--- src/rtl/key_pulse_conditioner_if.sv ---
// rtl/key_pulse_conditioner_if.sv - key inputs and command pulse outputs of the key conditioner
interface key_pulse_conditioner_if #(
    parameter int N_KEYS = 2
);
    logic [N_KEYS-1:0] key_n;
    logic [N_KEYS-1:0] repeat_en;
    logic [N_KEYS-1:0] pulse;
    logic [N_KEYS-1:0] held;
    logic              any_pulse;

    modport master (
        output key_n,
        output repeat_en,
        input  pulse,
        input  held,
        input  any_pulse
    );

    modport slave (
        input  key_n,
        input  repeat_en,
        output pulse,
        output held,
        output any_pulse
    );
endinterface

--- src/rtl/key_pulse_conditioner.sv ---
// rtl/key_pulse_conditioner.sv - push-button synchroniser, debouncer and hold-to-repeat pulse generator
module key_pulse_conditioner #(
    parameter int N_KEYS          = 2,
    parameter int DEBOUNCE_CYCLES = 500000,
    parameter int REPEAT_DELAY    = 25000000,
    parameter int REPEAT_PERIOD   = 10000000
) (
    input logic                    clk,
    input logic                    reset,
    key_pulse_conditioner_if.slave bus
);
    localparam int RPT_MAX = (REPEAT_DELAY > REPEAT_PERIOD) ? REPEAT_DELAY : REPEAT_PERIOD;
    localparam int DB_W    = $clog2(DEBOUNCE_CYCLES);
    localparam int RPT_W   = $clog2(RPT_MAX);

    localparam logic [DB_W-1:0]  DB_LAST         = DB_W'(DEBOUNCE_CYCLES - 1);
    localparam logic [RPT_W-1:0] RPT_DELAY_LOAD  = RPT_W'(REPEAT_DELAY - 1);
    localparam logic [RPT_W-1:0] RPT_PERIOD_LOAD = RPT_W'(REPEAT_PERIOD - 1);
    localparam logic [RPT_W-1:0] RPT_ZERO        = '0;

    typedef enum logic [1:0] {
        IDLE       = 2'd0,
        PRESS_DB   = 2'd1,
        HELD       = 2'd2,
        RELEASE_DB = 2'd3
    } state_t;

    logic [N_KEYS-1:0] sync_q1;
    logic [N_KEYS-1:0] sync_q2;
    logic [N_KEYS-1:0] pulse_q;
    logic [N_KEYS-1:0] held_q;

    // Keys are inverted at the first flop so everything downstream is active-high.
    always_ff @(posedge clk) begin
        if (reset) begin
            sync_q1 <= '0;
            sync_q2 <= '0;
        end else begin
            sync_q1 <= ~bus.key_n;
            sync_q2 <= sync_q1;
        end
    end

    for (genvar k = 0; k < N_KEYS; k++) begin : g_key
        state_t           state_q;
        state_t           state_d;
        logic [DB_W-1:0]  db_cnt_q;
        logic [DB_W-1:0]  db_cnt_d;
        logic [RPT_W-1:0] rpt_cnt_q;
        logic [RPT_W-1:0] rpt_cnt_d;
        logic             pulse_r;
        logic             pulse_d;
        logic             held_r;
        logic             held_d;
        logic             s;
        logic             rpt_en;

        assign s      = sync_q2[k];
        assign rpt_en = bus.repeat_en[k];

        always_ff @(posedge clk) begin
            if (reset) begin
                state_q   <= IDLE;
                db_cnt_q  <= '0;
                rpt_cnt_q <= '0;
                pulse_r   <= 1'b0;
                held_r    <= 1'b0;
            end else begin
                state_q   <= state_d;
                db_cnt_q  <= db_cnt_d;
                rpt_cnt_q <= rpt_cnt_d;
                pulse_r   <= pulse_d;
                held_r    <= held_d;
            end
        end

        always_comb begin
            state_d   = state_q;
            db_cnt_d  = db_cnt_q;
            rpt_cnt_d = rpt_cnt_q;
            case (state_q)
                IDLE: begin
                    if (s) begin
                        state_d  = PRESS_DB;
                        db_cnt_d = '0;
                    end
                end
                PRESS_DB: begin
                    if (!s) begin
                        state_d = IDLE;
                    end else if (db_cnt_q == DB_LAST) begin
                        state_d   = HELD;
                        rpt_cnt_d = RPT_DELAY_LOAD;
                    end else begin
                        db_cnt_d = db_cnt_q + 1'b1;
                    end
                end
                HELD: begin
                    if (!s) begin
                        state_d  = RELEASE_DB;
                        db_cnt_d = '0;
                    end else if (!rpt_en) begin
                        rpt_cnt_d = RPT_DELAY_LOAD;
                    end else if (rpt_cnt_q == RPT_ZERO) begin
                        rpt_cnt_d = RPT_PERIOD_LOAD;
                    end else begin
                        rpt_cnt_d = rpt_cnt_q - 1'b1;
                    end
                end
                RELEASE_DB: begin
                    // A short release glitch resumes the repeat schedule where it stopped.
                    if (s) begin
                        state_d = HELD;
                    end else if (db_cnt_q == DB_LAST) begin
                        state_d = IDLE;
                    end else begin
                        db_cnt_d = db_cnt_q + 1'b1;
                    end
                end
                default: begin
                    state_d = IDLE;
                end
            endcase
        end

        always_comb begin
            pulse_d = 1'b0;
            held_d  = (state_d == HELD) || (state_d == RELEASE_DB);
            if (state_q == PRESS_DB && s && db_cnt_q == DB_LAST) begin
                pulse_d = 1'b1;
            end else if (state_q == HELD && s && rpt_en && rpt_cnt_q == RPT_ZERO) begin
                pulse_d = 1'b1;
            end
        end

        assign pulse_q[k] = pulse_r;
        assign held_q[k]  = held_r;
    end

    assign bus.pulse     = pulse_q;
    assign bus.held      = held_q;
    assign bus.any_pulse = |pulse_q;
endmodule

--- src/flat_wrapper.sv ---
// flat-port wrapper written by rule: the top's interface ports become plain ports
module key_pulse_conditioner_flat 
#(
    parameter int N_KEYS          = 2,
    parameter int DEBOUNCE_CYCLES = 500000,
    parameter int REPEAT_DELAY    = 25000000,
    parameter int REPEAT_PERIOD   = 10000000
)
  (clk, reset, bus_key_n, bus_repeat_en, bus_pulse, bus_held, bus_any_pulse);
  key_pulse_conditioner_if #(.N_KEYS(N_KEYS)) bus_i ();
  input logic clk;
  input logic reset;
  input wire logic [$bits(bus_i.key_n)-1:0] bus_key_n;
  input wire logic [$bits(bus_i.repeat_en)-1:0] bus_repeat_en;
  output wire logic [$bits(bus_i.pulse)-1:0] bus_pulse;
  output wire logic [$bits(bus_i.held)-1:0] bus_held;
  output wire logic [$bits(bus_i.any_pulse)-1:0] bus_any_pulse;
  assign bus_i.key_n = bus_key_n;
  assign bus_i.repeat_en = bus_repeat_en;
  assign bus_pulse = bus_i.pulse;
  assign bus_held = bus_i.held;
  assign bus_any_pulse = bus_i.any_pulse;
  key_pulse_conditioner #(.N_KEYS(N_KEYS), .DEBOUNCE_CYCLES(DEBOUNCE_CYCLES), .REPEAT_DELAY(REPEAT_DELAY), .REPEAT_PERIOD(REPEAT_PERIOD)) u_core (.clk(clk), .reset(reset), .bus(bus_i));
endmodule
--- config.mk ---
export PLATFORM = asap7
export DESIGN_NAME = key_pulse_conditioner_flat
export DESIGN_NICKNAME = d
export VERILOG_FILES = /design/src/rtl/key_pulse_conditioner_if.sv /design/src/rtl/key_pulse_conditioner.sv /design/src/flat_wrapper.sv
export SDC_FILE = /design/constraint.sdc
export NUM_CORES = 1
export LEC_CHECK = 0
export ABC_AREA = 1
export BUFFER_PORTS_ARGS = -buffer_cell BUFx2_ASAP7_75t_R
export CAP_MARGIN = 20
export CORE_UTILIZATION = 30
export CORNER = TC
export CTS_BUF_LIST = BUFx16f_ASAP7_75t_R
export CTS_CLUSTER_DIAMETER = 5
export DETAILED_ROUTE_END_ITERATION = 6
export PLACE_DENSITY = 0.53
export SYNTH_ARGS = -nofsm -noshare
export SYNTH_HDL_FRONTEND = slang
export SYNTH_SLANG_ARGS = --single-unit
--- constraint.sdc ---
# times in ps, capacitances in fF
create_clock -name clk -period 656 [get_ports clk]
set_input_delay 65.6 -clock clk [delete_from_list [all_inputs] [get_ports clk]]
set_output_delay 65.6 -clock clk [all_outputs]
set_load 1 [all_outputs]
# Word-level counts from Yosys, hierarchy flattened

Cells that the tools add are included.

Add/subtract/negate cells: 4
Equality and inequality tests: 24
Muxes and demuxes: 42
Bitwise gates (word level): 1
Reduce and logical (&&, ||, !) cells: 23

Operators by type and width:

| cell                                                  | number |
|---|---|
| two-way mux 25 bit                                    | 10 |
| two-way mux 19 bit                                    | 10 |
| case mux 19 bit (4 select lines)                      | 2 |
| case mux 25 bit (2 select lines)                      | 2 |
| zero test 25 bit                                      | 2 |
| subtractor 25 x 1 -> 25 bit, second input constant    | 2 |
| adder 19 x 1 -> 19 bit, second input constant         | 2 |
| equality test 19 bit, second input constant           | 2 |
| two-way mux 2 bit                                     | 12 |
| equality test 2 bit, second input constant            | 8 |
| case mux 2 bit (4 select lines)                       | 2 |
| AND reduction 4 bit                                   | 4 |
| inequality test 2 x 1 -> 1 bit, second input constant | 7 |
| logical AND 1 bit                                     | 10 |
| inequality test 2 bit, second input constant          | 5 |
| equality test 2 x 1 -> 1 bit, second input constant   | 2 |
| zero test 2 bit                                       | 2 |
| two-way mux 1 bit                                     | 4 |
| nonzero test 2 bit                                    | 2 |
| logical OR 1 bit                                      | 2 |
| NOT 2 bit                                             | 1 |
| OR reduction 2 bit                                    | 1 |

Bits in registers: 100
Input port bits: 6
Output and inout port bits: 5
Logic and storage cells: 106

# Longest topological paths before layout

Gate-level depths: netlist of the first run.

Word-level depth: 6
Mapped depth: 11

# Least setup slack after synthesis of the first run

No wires, ideal clock.

Kind: register -> register
Start point: reg u_core.g_key[0].rpt_cnt_q[0]
End point: reg u_core.g_key[0].rpt_cnt_q[7]
Setup time: 21.5 ps
Arrival time: 275.2 ps
Required time: 634.5 ps
Setup slack: 359.3 ps
Stages on the path, launching flop included: 10
Path buffers: 0
Cells stage by stage: DFFHQNx1 > NAND2x2 > NOR2x2 > NAND2x2 > NOR2x2 > NAND2x2 > NAND2x2 > AOI21x1 > NAND2x1 > AOI21x1

Longest elaborated chain between the ends: 5
Elaborated cells between the ends (all ways): 6

RTL lines:

| what                                                                   | line                                                       | source |
|---|---|---|
| start, declared                                                        | key_pulse_conditioner.sv:49                                | `logic [RPT_W-1:0] rpt_cnt_q;` |
| start signal, assigned                                                 | key_pulse_conditioner.sv:71                                | `rpt_cnt_q <= rpt_cnt_d;` |
| subtractor 25 x 1 -> 25 bit / zero test 25 bit (equally long branches) | key_pulse_conditioner.sv:107, key_pulse_conditioner.sv:104 |  |
| two-way mux 25 bit *                                                   | key_pulse_conditioner.sv:104                               | `end else if (rpt_cnt_q == RPT_ZERO) begin` |
| two-way mux 25 bit *                                                   | key_pulse_conditioner.sv:102                               | `end else if (!rpt_en) begin` |
| two-way mux 25 bit *                                                   | key_pulse_conditioner.sv:99                                | `if (!s) begin` |
| case mux 25 bit (2 select lines) *                                     | key_pulse_conditioner.sv:81                                | `case (state_q)` |

Every way passes the cells marked *; elsewhere a longest branch is shown, timed or not. The select of a mux whose other input is x is not followed.
A chain may end at the register's enable or synchronous reset.

# Final worst setup path of the first run

Start point: reg u_core.g_key[0].state_q[0]
End point: reg u_core.g_key[0].rpt_cnt_q[24]

Longest elaborated chain between the ends: 3
Elaborated cells between the ends (all ways): 8

RTL lines:

| what                                                                                         | line                        | source |
|---|---|---|
| start, declared                                                                              | key_pulse_conditioner.sv:45 | `state_t state_q;` |
| start signal, assigned                                                                       | key_pulse_conditioner.sv:69 | `state_q <= state_d;` |
| equality test 2 x 1 -> 1 bit / equality test 2 bit (equally long branches)                   | key_pulse_conditioner.sv:81 |  |
| inequality test 2 x 1 -> 1 bit (no source line) / nonzero test 2 bit (equally long branches) | --                          |  |
| AND reduction 4 bit (no source line)                                                         | --                          |  |

Parallel ways exist; a longest one is shown, timed or not.

==> results of run 1 <==
## routing by layer
layer	vias to the layer above	GRT usage [%]	part of all wire (%)
M2	3252	13.21	48
M7	-	0	0
M4	20	1.148	3.0
M5	0	1.083	1.3
M1	2551	-	-
M3	85	10.33	48
M6	0	0	0
## power breakdown
group          internal, W  switching [W]
registers         0.000179    0.000000715
logic           0.00000264     0.00000875
clock network     0.000108      0.0000752
total             0.000290      0.0000846
## critical path: stages, from the launching register on
cell and delay (ps):
DFFHQNx1 95, INVx4 23, NAND2x2 20, OR2x2 23, NOR2x1 14, NAND2x2 27, AOI21x1 53, NAND2x2 66
OAI21x1 20, AOI21x1 14
## registers in the layout, indices dropped and copies added, names as in the netlist
name and cells:
u_core.g_key.db_cnt_q 38, u_core.g_key.pulse_r 2, u_core.g_key.rpt_cnt_q 50, u_core.g_key.state_q 4, u_core.sync_q1 2, u_core.sync_q2 2
## kinds of logic after synthesis
family / Yosys count / share of synthesized area, %
xor gates and xnor gates: 23 / 3.837
DFF: 98 / 29.73
and+or+nand+nor: 374 / 38.43
buffers and inverters: 120 / 7.038
AOI/OAI and AO/OA: 183 / 20.96
## layout make-up
| class | count | area [um^2] | share of cell area, % |
|---|---|---|---|
| Timing Repair Buffer | 13 | 1.064 | 1.042 |
| Multi-Input combinational cell | 580 | 60.78 | 59.51 |
| Clock inverter | 6 | 0.4666 | 0.4568 |
| Clock buffer | 10 | 3.208 | 3.141 |
| Tap cell | 132 | 3.849 | 3.769 |
| Sequential cell | 98 | 28.58 | 27.98 |
| Inverter | 91 | 4.184 | 4.097 |
## final timing paths
check | endpoint | slack [ps] | cells after the start | start
max reg2reg | u_core.g_key[0].rpt_cnt_q[24] | 274 | 9 | u_core.g_key[0].state_q[0]
max | u_core.g_key[0].rpt_cnt_q[24] | 274 | 9 | u_core.g_key[0].state_q[0]
min reg2reg | u_core.sync_q2[0] | 50 | 1 | u_core.sync_q1[0]
min | u_core.sync_q1[1] | 28 | 2 | bus_key_n[1]
## metrics by stage
stage / worst slack, ps / hold slack, ps / std cells / utilization, %
4_1_cts: 269.6 / 25.56 / 930 / 32.07
3_3_place_gp: 283.2 / 49.53 / 913 / 30.87
3_5_place_dp: 277.0 / 49.31 / 914 / 30.91
5_1_grt: 252.9 / 26.35 / 930 / 32.07
2_1_floorplan: 359.3 / 48.85 / 798 / -
6_report: 274.4 / 28.50 / 930 / 32.07
## placed cells by master (no fill, tap or decap), types with 2 or more instances in the layout
| master | instances |
|---|---|
| BUFx2 | 9 |
| NOR2x1 | 104 |
| DFFHQNx1 | 98 |
| AO21x1 | 41 |
| OR3x1 | 11 |
| XOR2x2 | 16 |
| AND3x1 | 32 |
| INVx2 | 4 |
| INVx1 | 85 |
| BUFx3 | 3 |
| BUFx16f | 10 |
| OAI21x1 | 38 |
| INVx5 | 3 |
| NAND2x2 | 10 |
| AND2x2 | 23 |
| OR2x2 | 4 |
| INVx3 | 3 |
| NAND2x1 | 134 |
| AOI211x1 | 3 |
| NOR3x1 | 17 |
| NOR2x2 | 9 |
| INVx4 | 2 |
| AOI21x1 | 88 |
| AND4x1 | 6 |
| OA21x2 | 12 |
| NAND3x1 | 21 |
| XNOR2x2 | 7 |
==> reports/qor.yml, run 1 <==
status: "finished, final reports clean"
rsz0062_at_grt: "no"
grt_usage_pct: 5.310
port_buffers: 10
fin_area_um2: 102.1
finalMaxSlewViolations: 0
cts-root-buf: "BUFx16f"
m2_length_um: 787
synth_warnings: 1
netlist_top_cells_area: "DFFHQNx1 30%, NAND2x1 12%, AOI21x1 11%"
nFillCells: 1499
fp.coreArea_um2: 318.5
synth_area_per_cell_um2: 0.1205
async_flop_share_pct: 0
synth_top_area_share_pct: 29.73
synth_area_leader_cell: "DFFHQNx1"
p_per_area_mw_per_mm2: 3668
htree_levels: 3
worstSetupPathType: "register to register"
vias: 5908
synth_ff_type: "DFFHQNx1"
dr.pass1.iters: 2
endpoint_kind: "register"
p_leak_nw: 94.64
required_ps: 686
synth_area_um2: 96.13
cts_setup_buffers: 0
ir_drop_mv: 1.728
drt_iter0_markers: 90
finClkSkew_ps: 5.184
power_w: 0.0003747
maxCapViolCount: 0
start_kind: "register"
finalSetupViolCount: 0
fmax_mhz: 2621
yosysSeqAreaShare_pct: 29.73
dp_hpwl_um: 1208
cts_buffers: 9
antenna_left: 0
ios: 11
cts_tree: "built"
cts_resized: 0
cts_sinks: 98
wirelength_um: 1640
grt_max_degree: 44
die_w_um: 19.90
yosys-top-cells-count: "134 x NAND2x1, 104 x NOR2x1, 98 x DFFHQNx1, 88 x AOI21x1, 84 x INVx1"
setup_tns_ps: 0
cp_max_fo: 14
placed_cell_area_um2: 98.46
ctsHoldBuffers: 0
die_h_um: 19.90
synth_seq_cells: 98
syn-num-nets: 804
initial_core_util_pct: 30.18
nets: 799
antenna_cells: 0
post-route-period-util_pct: 58.17
wire_per_inst_um: 1.763
cp.arrival_ps: 411
holdCritPathClass: "primary input to register"
area_delta_synth_final_pct: 6.249
rows: 66
syn_inst: 798
slew_headroom_pct: 38.22
grt_pass1_vias: 5767
cts_buffer_depth: 2
globalplace.congestion: 0.5301
grt-ovfl-total: 0
tightest_slew_ps: 197.7
finalHoldViolCount: 0
wl_m4_um: 50
grt_pass1_wl_um: 2730
min_period_ps: 381.6
clk_pin_slew_ps: 13
clk_latency_ps: 50
synth_cell_type_count: 30
yosysMostFrequentCell: "NAND2x1"
via_per_inst: 6.353
dieArea_um2: 396.0
dr_wl_m3_um: 780
drcViolationCount: 0
drive_gt1_share_pct: 14.91
Note: power is estimated with default switching activity, not from simulation.
==> run 2: changes to the inputs <==
--- a/config.mk
+++ b/config.mk
@@ -13,7 +13,7 @@
 export CTS_BUF_LIST = BUFx16f_ASAP7_75t_R
 export CTS_CLUSTER_DIAMETER = 5
 export DETAILED_ROUTE_END_ITERATION = 6
-export PLACE_DENSITY = 0.53
+export PLACE_DENSITY = 0.55
 export SYNTH_ARGS = -nofsm -noshare
 export SYNTH_HDL_FRONTEND = slang
 export SYNTH_SLANG_ARGS = --single-unit
==> constraint.sdc (replaced) <==
# times in ps, capacitances in fF
create_clock -name clk -period 331 [get_ports clk]
set_input_delay 33.1 -clock clk [delete_from_list [all_inputs] [get_ports clk]]
set_output_delay 33.1 -clock clk [all_outputs]
set_load 1 [all_outputs]
==> reports/qor.yml, run 2 (synthesized netlist as in run 1, its figures left out) <==
cts-root-buf: "BUFx16f"  # unchanged
finalSetupViolCount: 0  # unchanged
p_sw_w: 0.0001662  # was 0.00008461 W
seqPwrFrac_pct: 48.0  # was 47.9%
fmax_mhz: 3190  # was 2621 MHz
tightest_slew_ps: 88.87  # was 197.7 ps
grt_usage_pct: 5.270  # was 5.310%
via_per_inst: 6.407  # was 6.353
rsz0062_at_grt: "no"  # unchanged
nFillCells: 1497  # was 1499
dr.pass1.iters: 3  # was 2
finalMaxSlewViolations: 0  # unchanged
endpoint_kind: "register"  # unchanged
rows: 66  # unchanged
nets: 824  # was 799
finClkSkew_ps: 4.464  # was 5.184 ps
cts_tree: "built"  # unchanged
antenna_cells: 0  # unchanged
area_delta_synth_final_pct: 8.478  # was 6.249%
final_common_cell: "NAND2x1"  # unchanged
wire_per_inst_um: 1.695  # was 1.763 um
cts_sinks: 98  # unchanged
cp.arrival_ps: 346  # was 411 ps
min_period_ps: 313.4  # was 381.6 ps
maxCapViolCount: 0  # unchanged
ir_drop_mv: 3.772  # was 1.728 mV
biggestRegsByFlops: "u_core.g_key.rpt_cnt_q: 50 flops, u_core.g_key.db_cnt_q: 38 flops, u_core.g_key.state_q: 4 flops"  # unchanged
clk_pin_slew_ps: 12  # was 13 ps
antenna_left: 0  # unchanged
vias: 6119  # was 5908
initial_core_util_pct: 30.18  # unchanged
m2_length_um: 752  # was 787 um
fp.coreArea_um2: 318.5  # unchanged
swShare_pct: 22.41  # was 22.58%
cp_max_fo: 7  # was 14
grt_pass1_vias: 5851  # was 5767
clk_latency_ps: 50  # about the same
clkPwrFrac_pct: 48.5  # was 49.0%
setup_tns_ps: 0  # unchanged
finalHoldViolCount: 0  # unchanged
cts_buffer_depth: 2  # unchanged
grt_pass1_wl_um: 2732  # was 2730 um
worstSetupPathType: "register to register"  # unchanged
largest-register: "u_core.g_key.rpt_cnt_q"  # unchanged
drt_iter0_markers: 74  # was 90
cts_buffers: 9  # unchanged
largest_reg_flops: 50  # unchanged
regArea_um2: 28.58  # unchanged
grt-ovfl-total: 0  # unchanged
cts_resized: 0  # unchanged
final_cell_mix: "134 x NAND2x1, 104 x NOR2x1, 98 x DFFHQNx1, 88 x AOI21x1, 85 x INVx1"  # unchanged
wl_m4_um: 59  # was 50 um
drive_gt1_share_pct: 17.50  # was 14.91%
holdCritPathClass: "primary input to register"  # unchanged
wirelength_um: 1619  # was 1640 um
htree_levels: 3  # unchanged
p_per_area_mw_per_mm2: 7109  # was 3668 mW/mm^2
power.internal_w: 0.0005751  # was 0.0002899 W
combPwrFrac_pct: 3.5  # was 3.1%
multi_input_area_um2: 60.78  # unchanged
placed_cell_area_um2: 100.5  # was 98.46 um^2
ios: 11  # unchanged
die_w_um: 19.90  # unchanged
required_ps: 363  # was 686 ps
r2r_slack_ps: 18  # was 274 ps
port_buffers: 10  # unchanged
fin_area_um2: 104.3  # was 102.1 um^2
dp_hpwl_um: 1235  # was 1208 um
p_leak_nw: 98.85  # was 94.64 nW
post-route-period-util_pct: 94.69  # was 58.17%
dr_wl_m3_um: 787  # was 780 um
dieArea_um2: 396.0  # unchanged
globalplace.congestion: 0.5511  # was 0.5301
grt_max_degree: 26  # was 44
drcViolationCount: 0  # unchanged
die_h_um: 19.90  # unchanged
slew_headroom_pct: 72.23  # was 38.22%
status: "finished, final reports clean"  # unchanged
start_kind: "register"  # unchanged
[run 2: cell types whose count changed in the layout (fill, tap and decap cells not counted), sizes merged]
cell | previous run | this run
BUF | 23 | 48
[run 2: final timing paths]
check | startpoint | endpoint | cells past startpoint
min | bus_key_n[1] | u_core.sync_q1[1] | 3
min reg2reg | u_core.sync_q1[1] | u_core.sync_q2[1] | 1
max reg2reg | u_core.g_key[1].rpt_cnt_q[0] | u_core.g_key[1].rpt_cnt_q[14] | 9
max | u_core.g_key[1].rpt_cnt_q[0] | u_core.g_key[1].rpt_cnt_q[14] | 9
[run 2: power by group through the flow]
stage,Combinational [W],Clock (W),Sequential (W)
floorplan,0.0000209,0,0.000365
global placement,0.0000261,0,0.000365
detailed placement,0.0000261,0,0.000365
CTS,0.0000265,0.000363,0.000356
global route,0.0000277,0.000375,0.000355
finish,0.0000261,0.000360,0.000356
[run 2: stage by stage]
| step | setup slack (ps) | std cells | hold WS (ps) | power (W) | util [%] |
|---|---|---|---|---|---|
| after CTS | 16.11 | 955 | 8.555 | 0.0007456 | 32.74 |
| after floorplan | 34.29 | 798 | 30.51 | 0.0003860 | - |
| after detailed placement | 16.44 | 937 | 47.56 | 0.0003913 | 31.56 |
| after global routing | 3.492 | 955 | 9.180 | 0.0007583 | 32.74 |
| after global placement | 15.29 | 937 | 47.45 | 0.0003913 | 31.56 |
| final | 17.57 | 955 | 10.11 | 0.0007413 | 32.74 |
[run 2: critical path: stages, from the launching register on]
cell and delay (ps):
DFFHQNx1 69, NAND2x2 26, NOR2x2 24, NAND2x2 32, NOR2x2 25, NAND2x1 22
NOR2x1 20, AOI21x1 42, NAND2x1 18, AOI21x1 14
[run 2: per-layer routing]
| layer | up-vias | global-route usage (%) | part of all wire [%] |
|---|---|---|---|
| M1 | 2600 | - | - |
| M2 | 3372 | 12.93 | 46 |
| M3 | 130 | 10.47 | 49 |
| M4 | 17 | 1.068 | 3.6 |
| M5 | 0 | 1.073 | 1.2 |
| M6 | 0 | 0 | 0 |
| M7 | - | 0 | 0 |
[run 2: layout make-up]
class                      instances  area share [%]
clock buffer                      10           3.076
clock inverter                     6          0.3775
inverter                          91           4.013
multi-input combinational        580           58.29
sequential                        98           27.40
tap                              132           3.691
timing repair buffer              38           3.146
[run 2: repair_timing]
item	4_1_cts	5_1_grt
setup buffers	0	0
hold buffers	2	0
endpoints found under the hold margin	2	0
==> run 3: changes to the inputs <==
--- a/config.mk
+++ b/config.mk
@@ -5,7 +5,6 @@
 export SDC_FILE = /design/constraint.sdc
 export NUM_CORES = 1
 export LEC_CHECK = 0
-export ABC_AREA = 1
 export BUFFER_PORTS_ARGS = -buffer_cell BUFx2_ASAP7_75t_R
 export CAP_MARGIN = 20
 export CORE_UTILIZATION = 30
==> reports/qor.yml, run 3 <==
status: "finished, final reports clean"  # unchanged
clkPwrFrac_pct: 52.3  # was 48.5%
wire_per_inst_um: 1.919  # was 1.695 um
drive_gt1_share_pct: 26.77  # was 17.50%
grt_max_degree: 27  # was 26
nets: 651  # was 824
clk_latency_ps: 50  # about the same
cts_sinks: 98  # unchanged
p_per_area_mw_per_mm2: 8844  # was 7109 mW/mm^2
start_kind: "register"  # unchanged
yosys.area_share.simple_pct: 29.17  # was 38.43%
p_sw_w: 0.0001682  # was 0.0001662 W
synth_ff_type: "DFFHQNx1"  # unchanged
ff2ff_path_depth: 7  # was 9
die_h_um: 18.23  # was 19.90 um
grt_usage_pct: 5.601  # was 5.270%
clk_pin_slew_ps: 13  # was 12 ps
biggestRegsByFlops: "u_core.g_key.rpt_cnt_q: 50 flops, u_core.g_key.db_cnt_q: 38 flops, u_core.g_key.state_q: 4 flops"  # unchanged
drt_iter0_markers: 109  # was 74
synth_area_um2: 78.98  # was 96.13 um^2
cp.arrival_ps: 359  # was 346 ps
final_common_cell: "DFFHQNx1"  # was NAND2x1
largest-register: "u_core.g_key.rpt_cnt_q"  # unchanged
rows: 59  # was 66
vias: 5561  # was 6119
synth_cell_type_count: 30  # unchanged
finalHoldViolCount: 0  # unchanged
syn-num-nets: 621  # was 804
synth_warnings: 1  # unchanged
rsz0062_at_grt: "no"  # unchanged
final.setup.worst_slack_ps: 8.080  # was 17.57 ps
power.internal_w: 0.0006153  # was 0.0005751 W
async_flop_share_pct: 0  # unchanged
dieArea_um2: 332.2  # was 396.0 um^2
regArea_um2: 28.58  # unchanged
htree_levels: 3  # unchanged
path_common_cell: "OR5x1"
die_w_um: 18.23  # was 19.90 um
final_cell_mix: "98 x DFFHQNx1, 59 x INVx1, 47 x AND3x1, 46 x AO21x1, 37 x BUFx3"  # was 134 x NAND2x1, 104 x NOR2x1, 98 x DFFHQNx1, 88 x AOI21x1, 85 x INVx1
maxCapViolCount: 0  # unchanged
synth_area_per_cell_um2: 0.1284  # was 0.1205 um^2
tightest_slew_ps: 109.9  # was 88.87 ps
critical_path.slowest_cell: "OR5x1"  # was DFFHQNx1
synth-compound-area-share_pct: 26.18  # was 20.96%
dr.pass1.iters: 4  # was 3
ir_drop_mv: 3.602  # was 3.772 mV
synth_xor_area_share_pct: 2.252  # was 3.837%
cts_tree: "built"  # unchanged
grt_pass1_vias: 5327  # was 5851
nFillCells: 1188  # was 1497
area_delta_synth_final_pct: 12.18  # was 8.478%
cts_buffers: 9  # unchanged
via_per_inst: 7.241  # was 6.407
setup_tns_ps: 0  # unchanged
finalSetupViolCount: 0  # unchanged
largest_reg_flops: 50  # unchanged
worst_path_largest_cell_delay_ps: 65  # was 69 ps
crit_chain: "OR5x1, OR5x1, OA31x2, BUFx3, AND3x1, XNOR2x2, AND2x2"  # was NAND2x2, NOR2x2, NAND2x2, NOR2x2, NAND2x1, NOR2x1, AOI21x1, NAND2x1, AOI21x1
pre_cts_ws_ps: 7.404  # was 16.44 ps
netlist_top_cells_area: "DFFHQNx1 36%, AND3x1 5.2%, AO21x1 5.1%"  # was DFFHQNx1 30%, NAND2x1 12%, AOI21x1 11%
required_ps: 368  # was 363 ps
ios: 11  # unchanged
fp.coreArea_um2: 257.2  # was 318.5 um^2
finClkSkew_ps: 4.969  # was 4.464 ps
holdCritPathClass: "primary input to register"  # unchanged
grt_pass1_wl_um: 2443  # was 2732 um
dp_hpwl_um: 1062  # was 1235 um
holdCritStartpoint: "bus_key_n[0]"  # was bus_key_n[1]
synth_area_leader_cell: "DFFHQNx1"  # unchanged
synth_seq_cells: 98  # unchanged
seqPwrFrac_pct: 45.3  # was 48.0%
finalMaxSlewViolations: 0  # unchanged
swShare_pct: 21.46  # was 22.41%
drcViolationCount: 0  # unchanged
cts-root-buf: "BUFx16f"  # unchanged
antenna_left: 0  # unchanged
reg2reg_to: "u_core.g_key[0].db_cnt_q[6]"  # was u_core.g_key[1].rpt_cnt_q[14]
min_period_ps: 322.9  # was 313.4 ps
power_w: 0.0007836  # was 0.0007413 W
p_leak_nw: 90.57  # was 98.85 nW
initial_core_util_pct: 30.71  # was 30.18%
synth_fa_ha_area_share_pct: 0  # unchanged
endpoint_kind: "register"  # unchanged
multi_input_area_um2: 45.50  # was 60.78 um^2
cp_max_fo: 8  # was 7
critPathCapture: "u_core.g_key[0].db_cnt_q[6]"  # was u_core.g_key[1].rpt_cnt_q[14]
grt-ovfl-total: 0  # unchanged
synth_top_area_share_pct: 36.18  # was 29.73%
worstSetupPathType: "register to register"  # unchanged
crit_start: "u_core.g_key[0].db_cnt_q[1]"  # was u_core.g_key[1].rpt_cnt_q[0]
r2r_slack_ps: 8  # was 18 ps
wirelength_um: 1474  # was 1619 um
post-route-period-util_pct: 97.56  # was 94.69%
combPwrFrac_pct: 2.4  # was 3.5%
yosysSeqAreaShare_pct: 36.18  # was 29.73%
r2r-start: "u_core.g_key[0].db_cnt_q[1]"  # was u_core.g_key[1].rpt_cnt_q[0]
yosysMostFrequentCell: "DFFHQNx1"  # was NAND2x1
fmax_mhz: 3097  # was 3190 MHz
yosys-top-cells-count: "98 x DFFHQNx1, 59 x INVx1, 47 x AND3x1, 46 x AO21x1"  # was 134 x NAND2x1, 104 x NOR2x1, 98 x DFFHQNx1, 88 x AOI21x1, 84 x INVx1
antenna_cells: 0  # unchanged
globalplace.congestion: 0.5304  # was 0.5511
synth_comb_area_leader: "simple AND/OR/NAND/NOR gates"  # unchanged
slew_headroom_pct: 65.66  # was 72.23%
cts_buffer_depth: 2  # unchanged
syn_inst: 615  # was 798
port_buffers: 10  # unchanged
==> run 3: area by class of cell <==
| cell class | instances | area share [%] |
|---|---|---|
| Timing Repair Buffer | 50 | 4.805 |
| Clock inverter | 4 | 0.4443 |
| Clock buffer | 12 | 4.344 |
| Sequential cell | 98 | 32.25 |
| Inverter | 59 | 2.913 |
| Multi-Input combinational cell | 427 | 51.36 |
| Tap cell | 118 | 3.883 |
==> run 3: worst max-delay path, delay by kind of cell (launching register included) <==
family / cells / cell delay [ps]
AOI/OAI and AO/OA: 1 / 34
DFF: 1 / 53
and+or+nand+nor: 4 / 164
buffers and inverters: 1 / 26
xor gates and xnor gates: 1 / 31
==> run 3: per-layer routing <==
metal  track usage (%)  wire [um]  vias to the layer above
M1                   -          -                     2264
M2               13.59        649                     3106
M3               11.23        736                      168
M4               1.227         67                       23
M5               1.232         20                        0
M6                   0          0                        0
M7                   0          0                        -
==> run 3: power groups by stage <==
stage,registers [W],clock network (W),logic [W]
after CTS,0.000355,0.000413,0.0000190
final,0.000355,0.000410,0.0000187
after global placement,0.000365,0,0.0000184
after floorplan,0.000365,0,0.0000142
after global routing,0.000354,0.000425,0.0000200
after detailed placement,0.000365,0,0.0000186
==> run 3: worst min path at each step <==
stage / end / slack [ps] / depth (start not counted)
floorplan: u_core.sync_q1[0] / 31 / 1
detailed placement: u_core.sync_q1[0] / 48 / 2
global route: u_core.sync_q1[0] / 9 / 3
finish: u_core.sync_q1[0] / 10 / 3
global placement: u_core.sync_q1[0] / 48 / 2
CTS: u_core.sync_q1[0] / 9 / 3
==> run 3: kinds of logic after synthesis <==
| logic type | count (synthesis) |
|---|---|
| buffers and inverters | 90 |
| XOR/XNOR | 11 |
| AND/OR/NAND/NOR | 243 |
| flip-flops | 98 |
| AO/OA/AOI/OAI | 173 |
==> run 3: timing repair <==
item | CTS | global route
setup buffers | 0 | 0
hold endpoints to repair | 2 | 0
setup endpoints to repair | 0 | 2
hold buffers | 2 | 0
resized for setup | 0 | 1
==> run 3: metrics by stage <==
stage | area [um^2] | hold WS, ps | instances | utilization [%]
2_1_floorplan | 78.98 | 30.51 | 615 | -
3_3_place_gp | 84.20 | 47.59 | 750 | 32.74
3_5_place_dp | 84.20 | 48.43 | 750 | 32.74
4_1_cts | 88.59 | 9.107 | 768 | 34.44
5_1_grt | 88.60 | 8.540 | 768 | 34.45
6_report | 88.60 | 10.33 | 768 | 34.45
